$ cat src/rtl/rx.sv
`default_nettype none
// ============================================================================
// Module   : rx
// Brief    : Asynchronous UART receiver. 1 start, 8 data (LSB first),
//            1 parity, 1 stop bit. Mid-bit sampling, one-cycle data strobe
//            with parity and framing status.
// Revision : 1.0 - initial release
// ============================================================================
module rx #(
    parameter int CLK_FREQ    = 100000000,
    parameter int BAUD_RATE   = 19200,
    parameter int PARITY_MODE = 1
) (
    input  logic       clk,
    input  logic       rst_n,
    input  logic       rx_in,
    output logic [7:0] dout,
    output logic       data_strobe,
    output logic       parity_error,
    output logic       frame_error,
    output logic       busy
);

    localparam int c_timer_max_int = CLK_FREQ / BAUD_RATE;
    localparam int c_tw            = $clog2(c_timer_max_int + 1);
    localparam logic [c_tw-1:0] c_timer_max  = c_tw'(c_timer_max_int);
    localparam logic [c_tw-1:0] c_timer_half = c_tw'(c_timer_max_int / 2);

    typedef enum logic [2:0] {
        S_IDLE   = 3'd0,
        S_START  = 3'd1,
        S_DATA   = 3'd2,
        S_PARITY = 3'd3,
        S_STOP   = 3'd4
    } state_t;

    logic            s1_q, s2_q, prev_q;
    state_t          state_q, state_d;
    logic [c_tw-1:0] timer_q, timer_d;
    logic [2:0]      bit_q, bit_d;
    logic [7:0]      shift_q, shift_d;
    logic            par_q, par_d;
    logic [7:0]      dout_q, dout_d;
    logic            strobe_q, strobe_d;
    logic            perr_q, perr_d;
    logic            ferr_q, ferr_d;

    logic            w_at_max;
    logic            w_at_half;
    logic            w_par_exp;

    assign w_at_max  = (timer_q == c_timer_max);
    assign w_at_half = (timer_q == c_timer_half);
    // Parity the transmitter would have generated for the assembled byte
    assign w_par_exp = (PARITY_MODE == 1) ? ~^shift_q : ^shift_q;

    // Two-flop synchronizer plus previous-value flop for falling-edge detect
    always_ff @(posedge clk) begin
        if (!rst_n) begin
            s1_q   <= 1'b1;
            s2_q   <= 1'b1;
            prev_q <= 1'b1;
        end else begin
            s1_q   <= rx_in;
            s2_q   <= s1_q;
            prev_q <= s2_q;
        end
    end

    // State and datapath registers
    always_ff @(posedge clk) begin
        if (!rst_n) begin
            state_q  <= S_IDLE;
            timer_q  <= '0;
            bit_q    <= 3'd0;
            shift_q  <= 8'h00;
            par_q    <= 1'b0;
            dout_q   <= 8'h00;
            strobe_q <= 1'b0;
            perr_q   <= 1'b0;
            ferr_q   <= 1'b0;
        end else begin
            state_q  <= state_d;
            timer_q  <= timer_d;
            bit_q    <= bit_d;
            shift_q  <= shift_d;
            par_q    <= par_d;
            dout_q   <= dout_d;
            strobe_q <= strobe_d;
            perr_q   <= perr_d;
            ferr_q   <= ferr_d;
        end
    end

    // Next-state, baud timer, bit sampling and result capture
    always_comb begin
        state_d  = state_q;
        timer_d  = w_at_max ? '0 : timer_q + 1'b1;
        bit_d    = bit_q;
        shift_d  = shift_q;
        par_d    = par_q;
        dout_d   = dout_q;
        strobe_d = 1'b0;
        perr_d   = perr_q;
        ferr_d   = ferr_q;

        case (state_q)
            S_IDLE: begin
                // Timer held at zero so START always begins from a fresh count
                timer_d = '0;
                if (!s2_q && prev_q) begin
                    state_d = S_START;
                end
            end
            S_START: begin
                if (w_at_half) begin
                    if (!s2_q) begin
                        state_d = S_DATA;
                        timer_d = '0;
                        bit_d   = 3'd0;
                    end else begin
                        state_d = S_IDLE;
                    end
                end
            end
            S_DATA: begin
                if (w_at_max) begin
                    shift_d[bit_q] = s2_q;
                    bit_d          = bit_q + 3'd1;
                    if (bit_q == 3'd7) begin
                        state_d = S_PARITY;
                    end
                end
            end
            S_PARITY: begin
                if (w_at_max) begin
                    par_d   = s2_q;
                    state_d = S_STOP;
                end
            end
            S_STOP: begin
                if (w_at_max) begin
                    state_d  = S_IDLE;
                    dout_d   = shift_q;
                    perr_d   = (par_q != w_par_exp);
                    ferr_d   = ~s2_q;
                    strobe_d = 1'b1;
                end
            end
            default: begin
                state_d = S_IDLE;
            end
        endcase
    end

    assign dout         = dout_q;
    assign data_strobe  = strobe_q;
    assign parity_error = perr_q;
    assign frame_error  = ferr_q;
    assign busy         = (state_q != S_IDLE);

endmodule
`default_nettype wire

$ cat config.mk
export PLATFORM = asap7
export DESIGN_NAME = rx
export DESIGN_NICKNAME = d
export VERILOG_FILES = /design/src/rtl/rx.sv
export SDC_FILE = /design/constraint.sdc
export NUM_CORES = 1
export LEC_CHECK = 0
export ABC_AREA = 1
export CAP_MARGIN = 20
export CORE_AREA = 0.5 0.5 9.3 8.6
export CORNER = BC
export DETAILED_ROUTE_END_ITERATION = 8
export DIE_AREA = 0 0 9.8 9.1
export DONT_BUFFER_PORTS = 1
export GPL_ROUTABILITY_DRIVEN = 1
export PLACE_DENSITY = 0.78
export SLEW_MARGIN = 25
export SYNTH_ARGS = -nofsm -noshare
export SYNTH_HDL_FRONTEND = slang
export SYNTH_SLANG_ARGS = --single-unit
$ cat constraint.sdc
# times in ps, capacitances in fF
create_clock -name clk -period 215 [get_ports clk]
set_input_delay 10.75 -clock clk [delete_from_list [all_inputs] [get_ports clk]]
set_output_delay 10.75 -clock clk [all_outputs]
set_load 0.5 [all_outputs]
## Word-level counts from Yosys, hierarchy flattened

Cells that the tools add are included.

| storage, ports and cells | value |
|---|---|
| register bits | 42 |

| operators by class | value |
|---|---|
| add/subtract/negate cells | 2 |
| mux-type cells | 20 |
| magnitude comparators | 2 |
| bitwise logic cells | 1 |
| reduce and logical (&&, ||, !) cells | 13 |
| eq/ne operators | 15 |

Operators with widths:

| operator | count |
|---|---|
| $mux W13 | 3 |
| $mux W3 | 9 |
| $pmux W13 S2 | 1 |
| $pmux W3 S5 | 1 |
| $ne A2 B2 Y1 const B | 7 |
| $add A13 B1 Y13 const B | 1 |
| $eq A13 B12 Y1 const B | 1 |
| $eq A13 B13 Y1 const B | 1 |
| $bwmux W8 | 1 |
| $reduce_and A2 Y1 | 4 |
| $reduce_xnor A8 Y1 | 1 |
| $eq A3 B2 Y1 const B | 2 |
| $eq A3 B3 Y1 const B | 2 |
| $pmux W3 S2 | 1 |
| $reduce_and A6 Y1 | 1 |
| $lt A3 B4 Y1 const B | 1 |
| $reduce_and A4 Y1 | 1 |
| $add A3 B1 Y3 const B | 1 |
| $demux W1 S3 | 1 |
| $eq A3 B1 Y1 const B | 1 |
| $ge A3 B1 Y1 const B | 1 |
| $logic_not A3 Y1 | 1 |
| $reduce_bool A3 Y1 | 1 |
| $logic_and A1 B1 Y1 | 2 |
| 6 further kinds | 7 |

## Depth between registers and ports, before layout

Gate-level depths: netlist of the first run.

| depth | value |
|---|---|
| depth after elaboration | 5 |
| mapped depth | 9 |

## Worst setup path before layout of the first run

No wires, ideal clock.

| timing path | value |
|---|---|
| path type | reg2reg |
| start point | register timer_q[12] |
| end point | register timer_q[7] |
| library setup time | 15.2 ps |
| cell stages (with the launch flop) | 9 |
| slack | 33.9 ps |
| data arrival time | 165.9 ps |
| cells stage by stage | DFFHQNx1 NOR2x1 INVx1 NOR2x2 NAND2x2 AND3x4 NAND2x2 BUFx12f NOR2x2 |

| between the ends | value |
|---|---|
| cells in the longest elaborated chain, start to end | 5 |
| elaborated cells on any way between the ends | 6 |

RTL lines:

| item | RTL line | RTL |
|---|---|---|
| from (decl) | 39 | `logic [c_tw-1:0] timer_q, timer_d;` |
| from (signal assigned) | 84 | `timer_q <= timer_d;` |
| $eq A13 B13 Y1 | 52 | `assign w_at_max = (timer_q == c_timer_max);` |
| $mux W13 | 98 | `timer_d = w_at_max ? '0 : timer_q + 1'b1;` |
| $mux W13 | 117 | `if (!s2_q) begin` |
| $mux W13 | 116 | `if (w_at_half) begin` |
| $pmux W13 S2 (*) | 107 | `case (state_q)` |

Every way passes the cells marked *; elsewhere a longest branch is shown, timed or not.
A chain may end at the register's enable or synchronous reset.

## Final worst setup path of the first run

| timing path | value |
|---|---|
| start point | register timer_q[12] |
| end point | register timer_q[11] |

Same word-level chain as after synthesis.

==> flow_summary.toml, run 1 <==
[setup_path]
path_max_fanout = 6
crit_path_end_kind = "flip-flop"
crit_type = "reg -> reg"
critical-path-slowest-cell = "DFFHQNx1"
arrival_ps = 233
slowest_delay_ps = 50
cp.required_ps = 247
critPathLaunchType = "flip-flop"
crit_chain = "NOR2x1, INVx1, NOR2x2, NAND2x2, AND3x4, NAND2x2, BUFx3, NOR2x2"

[yosys]
ys_ff_latch = 42
netlist_top_cells_area = "DFFHQNx1 (32%), NAND3x1 (8.0%), AOI21x1 (7.0%), XOR2x2 (6.3%), NAND2x1 (5.7%)"
synth_common_cells = "DFFHQNx1 (42), INVx1 (36), NAND2x1 (25), NOR2x1 (25), AOI21x1 (23)"
syn_area_um2 = 38.2
synth_most_common_cell = "DFFHQNx1"
netlist_instances = 287
synth.largest_area_cell = "DFFHQNx1"
syn_avg_cell_area_um2 = 0.133
synth_ff_type = "DFFHQNx1"
synth_cell_types = 29
syn-num-nets = 290
yosysSeqAreaShare = 0.321
async_reset_ff_frac = 0
yosys.area.top_type_share = 0.321
yosys_warnings = 1

[global_route]
grt_max_degree = 20
grt_pass1_vias = 2002
grt_pass1_wl_um = 861
grt.overflow.total = 0
track_usage = 0.0760

[routing]
wl_m4_um = 30
vias = 2089
viasPerCell = 5.87
drc = 0
postRouteAntennaNets = 0
wl_m2_um = 220
wl_um = 491
wl_m3_um = 232
avgRoutedWirePerCell_um = 1.38
drtIter0Drc = 31
drt_pass1_iterations = 2

[clock_network]
cts_tree = "built"
cts_root_buf = "BUFx2"
htreeDepth = 2
clk_latency_ps = 41
clk_path_buf_depth = 2
clkTransAtPathRegs_ps = 31
cts_buffers = 5
clock_sinks = 42
cts_resized = 0

[cells_and_area]
fin_nets = 300
nFillCells = 356
antenna_cells = 0
syn2layout_area_growth_pct = 5.77
drive_gt1_frac = 0.299

[timing]
setup_viol = 0
worst_pin_slew_ps = 84.0
min_period_ps = 200
relSlewSlack = 0.737
rsz0062_at_grt = "false"
fmax_mhz = 4990
whs_ps = 1.52
finalSetupTns_ps = 0
slew_viol_final = 0
final.setup_skew_ps = 3.98
period_share = 0.932
hold_violations = 0

[hold_path]
hold_class = "in -> reg"

[power]
powerDensity_nw_per_um2 = 13600
vdd_drop_max_uv = 3630
power_mw = 0.551
leakagePower_nw = 24.6

[floorplan]
die_area_um2 = 89.2
die_h_um = 9.10
rows = 29
initial_core_util = 0.557
die_x_um = 9.80
ios = 15
core_area_um2 = 68.5

[place]
port_buffers = 0
hpwl_um = 395
place.gp.congestion = 0.501

[flow_run]
cap_viol_max_count = 0

[run_status]
outcome = "completed"
-- critical path, delay by kind of cell, from the launching register on --
kind                   cells  cell delay, ps
AND/OR/NAND/NOR            6             100
flip-flops                 1              50
buffers and inverters      2              39
-- worst paths after layout --
path                 endpoint  cells after the start  slack (ps)   startpoint
setup / recovery  timer_q[11]                      8          15  timer_q[12]
hold reg to reg       dout[2]                      1          37      dout[2]
hold / removal         prev_q                      3           2        rst_n
setup reg to reg  timer_q[11]                      8          15  timer_q[12]
-- cells by family (layout without fill, tap and decap cells) --
logic type / after synthesis / in the layout / share of synthesized area
DFF: 42 / 42 / 0.321
buffers and inverters: 53 / 64 / 0.0840
AOI/OAI and AO/OA: 56 / 56 / 0.161
xor gates and xnor gates: 17 / 17 / 0.0714
and+or+nand+nor: 119 / 119 / 0.362
-- through the flow --
step	cells	utilization	setup slack (ps)	cell area (µm²)
2_1_floorplan	287	-	33.9	38.2
3_3_place_gp	342	0.574	19.1	39.3
3_5_place_dp	342	0.574	15.4	39.3
4_1_cts	356	0.589	15.7	40.4
5_1_grt	356	0.589	8.46	40.4
6_report	356	0.589	14.6	40.4
-- power breakdown --
group          total, mW  internal [mW]  switching [mW]
logic             0.0976         0.0318          0.0658
registers          0.305          0.299         0.00563
clock network      0.149         0.0414           0.107
total              0.551          0.372           0.179
-- cell type report --
| cell class | count | area [µm²] | area share |
|---|---|---|---|
| well taps | 58 | 1.69 | 0.0419 |
| multi-input cells | 192 | 22.7 | 0.563 |
| flip-flops and latches | 42 | 12.2 | 0.303 |
| clock buffers | 5 | 0.365 | 0.00903 |
| inverters | 43 | 2.00 | 0.0495 |
| clock inverters | 3 | 0.248 | 0.00614 |
| repair buffers | 13 | 1.11 | 0.0274 |
-- layer usage --
metal	global-route usage	share of wire	vias up
M1	-	-	918
M3	0.146	0.47	55
M6	0	0	0
M4	0.0234	0.061	9
M2	0.177	0.45	1107
M5	0.0219	0.016	0
M7	0	0	-
-- flip-flops by register name, indices dropped and copies added, names as in the netlist --
name and flops:
frame_error 1, s2_q 1, bit_q 3, prev_q 1, parity_error 1, par_q 1
s1_q 1, shift_q 8, data_strobe 1, dout 8, timer_q 13, state_q 3
-- repair_timing --
action | 4_1_cts | 5_1_grt
endpoints found under the hold margin | 26 | 0
setup buffers | 0 | 0
hold buffers | 6 | 0
-- cell usage in the layout, fill, tap and decap left out, drive strengths merged --
| master | instances |
|---|---|
| NOR2 | 40 |
| INV | 46 |
| XNOR2 | 2 |
| OAI21 | 15 |
| AND3 | 8 |
| OR3 | 2 |
| AND2 | 11 |
| NOR3 | 4 |
| AOI21 | 23 |
| OR4 | 1 |
| NAND3 | 19 |
| OA21 | 4 |
| DFFHQN | 42 |
| NAND2 | 32 |
| XOR2 | 15 |
| BUF | 18 |
| OR2 | 2 |
| AOI211 | 1 |
| AO21 | 13 |
Note: power is estimated with default switching activity, not from simulation.
==> inputs of run 2 (changes only) <==
- HOLD_SLACK_MARGIN: unset -> 3.0
==> run 2 against run 1 <==
Critical path depth unchanged. Wire length up 0.41%. Maximum frequency down 0.11%. Die area unchanged. Register-to-register slack about the same. Non-clock buffer count up 2. Worst hold slack better by 7.2 ps. Final cell count up 0.56%. Design area up 0.36%. Clock skew about the same. Combinational power up 0.8%.
==> flow_summary.toml, run 2 (synthesized netlist as in run 1, its figures left out) <==
[run_status]
outcome = "completed"

[setup_path]
crit_path_end_kind = "flip-flop"
path_max_fanout = 6
crit_type = "reg -> reg"
cp.required_ps = 247
cp-startpoint = "timer_q[12]"
slowest_delay_ps = 50
arrival_ps = 233
reg2reg_from = "timer_q[12]"
rrSetupSlack_ps = 14
critical-path-slowest-cell = "DFFHQNx1"
critPathLaunchType = "flip-flop"
crit_chain = "NOR2x1, INVx1, NOR2x2, NAND2x2, AND3x4, NAND2x2, BUFx3, NOR2x2"

[floorplan]
die_x_um = 9.80
die_h_um = 9.10
core_area_um2 = 68.5
die_area_um2 = 89.2
initial_core_util = 0.557
ios = 15
rows = 29

[timing]
min_period_ps = 201
final.setup_skew_ps = 4.01
slew_viol_final = 0
hold_violations = 0
fmax_mhz = 4980
period_share = 0.933
worst_pin_slew_ps = 84.4
setup_viol = 0
finalSetupTns_ps = 0
relSlewSlack = 0.736
rsz0062_at_grt = "false"

[routing]
avgRoutedWirePerCell_um = 1.38
wl_um = 493
drtIter0Drc = 32
vias = 2103
viasPerCell = 5.87
drc = 0
drt_pass1_iterations = 2
postRouteAntennaNets = 0

[global_route]
grt_pass1_vias = 2013
track_usage = 0.0760
grt_max_degree = 20
grt_pass1_wl_um = 862
grt.overflow.total = 0

[cells_and_area]
drive_gt1_frac = 0.303
largest_register_ff_count = 13
antenna_cells = 0
nFillCells = 355
fin_cells = 358
final_common_cell = "DFFHQNx1"
layout_common_cells = "DFFHQNx1 (42), INVx1 (36), NAND2x1 (25), NOR2x1 (25), AOI21x1 (23)"
largest_register = "timer_q"
fin_nets = 302
syn2layout_area_growth_pct = 6.15

[power]
vdd_drop_max_uv = 3630
powerDensity_nw_per_um2 = 13600
leakagePower_nw = 24.7

[hold_path]
hold_start = "rst_n"
hold_class = "in -> reg"

[place]
dpl.cell_count = 342
port_buffers = 0
hpwl_um = 395
place.gp.congestion = 0.501

[clock_network]
cts_tree = "built"
clk_latency_ps = 41
clkTransAtPathRegs_ps = 32
clk_path_buf_depth = 2
htreeDepth = 2
cts_buffers = 5
clock_sinks = 42
cts_root_buf = "BUFx2"

[flow_run]
cap_viol_max_count = 0
run 2: cell count changes in the layout (fill, tap and decap cells not counted):
cell   delta
BUFx2     +2
run 2: worst paths after layout:
kind / to / cells past startpoint
worst max register to register: timer_q[11] / 8
worst min-delay path: parity_error / 4
worst max-delay path: timer_q[11] / 8
worst min register to register: dout[2] / 1
run 2: layout make-up:
cell class,instances,area (µm²),area share
Clock buffer,5,0.365,0.00900
Clock inverter,3,0.248,0.00612
Inverter,43,2.00,0.0493
Multi-Input combinational cell,192,22.7,0.561
Sequential cell,42,12.2,0.302
Tap cell,58,1.69,0.0417
Timing Repair Buffer,15,1.25,0.0309
run 2: worst max-delay path: cells and delay by family, from the launching register on:
kind	cells	cell delay, ps
AND/OR/NAND/NOR	6	100
flip-flops	1	50
buffers and inverters	2	39
run 2: repair_timing:
item	in CTS	in global routing
gates resized for setup	0	0
hold endpoints to repair	35	1
setup buffers	0	0
hold buffers	7	1
endpoints found under the setup margin	0	0
run 2: per-layer routing:
metal,global-route usage,vias to the layer above,share of wire,wire (µm)
M3,0.147,57,0.47,233
M2,0.177,1115,0.45,221
M4,0.0234,9,0.061,30
M7,0,-,0,0
M5,0.0219,0,0.016,8
M1,-,922,-,-
M6,0,0,0,0
run 2: report_power, final:
group,internal [mW],total [mW],switching (mW)
sequential,0.299,0.305,0.00564
clock,0.0414,0.149,0.107
combinational,0.0324,0.0984,0.0660
total,0.373,0.552,0.179
run 2: stage by stage:
| stage | hold slack, ps | cell area [µm²] | utilization | setup WS (ps) | total power [mW] |
|---|---|---|---|---|---|
| 2_1_floorplan | 16.0 | 38.2 | - | 33.9 | 0.406 |
| 4_1_cts | 3.82 | 40.4 | 0.590 | 15.7 | 0.554 |
| 5_1_grt | 8.68 | 40.5 | 0.592 | 8.46 | 0.566 |
| 3_5_place_dp | 7.70 | 39.3 | 0.574 | 15.4 | 0.410 |
| 6_report | 8.72 | 40.5 | 0.592 | 14.4 | 0.552 |
| 3_3_place_gp | 7.31 | 39.3 | 0.574 | 19.1 | 0.409 |
==> inputs of run 3 (changes only) <==
- CORE_AREA: 0.5 0.5 9.3 8.6 -> 0.5 0.5 8.8 9
- DIE_AREA: 0 0 9.8 9.1 -> 0 0 9.3 9.5
- HOLD_SLACK_MARGIN: 3.0 -> unset
- SLEW_MARGIN: 25 -> 20
==> run 3 against run 2 <==
Sequential cell count is the same. Critical path depth down 1. Combinational power is 5.0% lower. Total power grew 16%. Die area decreased by 0.93%. Count of clock-buffer cells in the layout is 3 higher. Worst hold slack worse by 6.9 ps. Register-to-register slack better by 2 ps. Final cell count unchanged. Via count grew 1.1%. Maximum frequency up 1.1%. Wire length grew 4.1%. Highest routed layer unchanged.
==> flow_summary.toml, run 3 (synthesized netlist as in run 1, its figures left out) <==
[setup_path]
path_max_fanout = 11
cp-startpoint = "timer_q[12]"
reg2reg_from = "timer_q[12]"
critPathLaunchType = "flip-flop"
crit_type = "reg -> reg"
arrival_ps = 232
crit_path_end_kind = "flip-flop"
cp.required_ps = 249
rrSetupSlack_ps = 17

[routing]
wl_m4_um = 25
viasPerCell = 5.94
wl_m2_um = 197
wl_um = 513
drtIter0Drc = 12
avgRoutedWirePerCell_um = 1.43
wl_m3_um = 277
postRouteAntennaNets = 0
drt_pass1_iterations = 2
vias = 2127
drc = 0

[clock_network]
clk_latency_ps = 42
cts_root_buf = "BUFx2"
clk_path_buf_depth = 2
cts_resized = 0
clkTransAtPathRegs_ps = 32
cts_buffers = 5
cts_tree = "built"
htreeDepth = 2
clock_sinks = 42

[power]
power_mw = 0.637
powerDensity_nw_per_um2 = 15600
vdd_drop_max_uv = 6820
leakagePower_nw = 24.8

[floorplan]
die_area_um2 = 88.4
die_x_um = 9.30
rows = 31
die_h_um = 9.50
ios = 15
core_area_um2 = 68.7
initial_core_util = 0.556

[cells_and_area]
drive_gt1_frac = 0.294
fin_nets = 298
largest_register_ff_count = 13
syn2layout_area_growth_pct = 6.88
nFillCells = 337
antenna_cells = 0
final_common_cell = "DFFHQNx1"
fin_cells = 358
largest_register = "timer_q"
postLayoutCoreUtil = 0.594
layout_common_cells = "DFFHQNx1 (42), INVx1 (36), NAND2x1 (25), NOR2x1 (25), AOI21x1 (23)"

[flow_run]
cap_viol_max_count = 0

[run_status]
outcome = "completed"

[timing]
relSlewSlack = 0.734
period_share = 0.923
setup_viol = 0
slew_viol_final = 0
worst_pin_slew_ps = 85.3
min_period_ps = 198
finalSetupTns_ps = 0
fmax_mhz = 5040
rsz0062_at_grt = "false"
final.setup_skew_ps = 4.71
hold_violations = 0

[global_route]
track_usage = 0.0805
grt_pass1_vias = 2156
grt_max_degree = 20
grt.overflow.total = 0
grt_pass1_wl_um = 906

[hold_path]
hold_class = "in -> reg"
hold_start = "rst_n"

[place]
port_buffers = 0
dpl.cell_count = 344
hpwl_um = 412
place.gp.congestion = 0.518
[run 3: cell count changes in the layout (fill, tap and decap cells not counted), sizes merged]
cell / before / now
INV: 46 / 43
BUF: 20 / 19
[run 3: path summary, 6_finish.rpt]
kind         cells after the start          to
min reg2reg                      1        s2_q
max                              7  timer_q[4]
max reg2reg                      7  timer_q[4]
min                              3        s2_q
[run 3: per-layer routing]
| metal | share of wire | GRT usage | vias up |
|---|---|---|---|
| M3 | 0.54 | 0.174 | 55 |
| M6 | 0 | 0 | 0 |
| M2 | 0.38 | 0.169 | 1146 |
| M5 | 0.023 | 0.0274 | 0 |
| M4 | 0.049 | 0.0180 | 12 |
| M7 | 0 | 0 | - |
| M1 | - | - | 914 |
[run 3: worst max-delay path, stage by stage (launching register included)]
cell	delay, ps
DFFHQNx1	51
NOR2x1	22
INVx1	15
NOR2x2	14
NAND2x2	18
AND3x4	25
NAND2x2	30
NOR2x2	11
[run 3: where the power goes]
part           total (mW)  leakage [nW]  switching (mW)  internal [mW]
sequential          0.304          6.83         0.00557          0.299
clock               0.240         0.989           0.103          0.136
combinational      0.0935          17.0          0.0652         0.0284
[run 3: final cells by class]
cell class	instances	area (µm²)	area share
tap	62	1.81	0.0443
inverter	43	2.00	0.0490
clock buffer	8	1.15	0.0282
timing repair buffer	11	0.875	0.0214
sequential	42	12.2	0.300
multi-input combinational	192	22.7	0.557
[run 3: metrics by stage]
step | setup slack [ps] | instance area [µm²] | hold WS (ps)
after floorplan | 33.9 | 38.2 | 16.0
after global placement | 15.0 | 39.2 | 6.28
final | 16.6 | 40.8 | 1.79
after global routing | 9.35 | 40.8 | 2.14
after detailed placement | 13.5 | 39.2 | 6.45
after CTS | 16.8 | 40.8 | 2.00
[run 3: what timing repair did]
item                                   CTS  global route
setup buffers                            0             0
hold buffers                             6             0
endpoints found under the hold margin   22             0
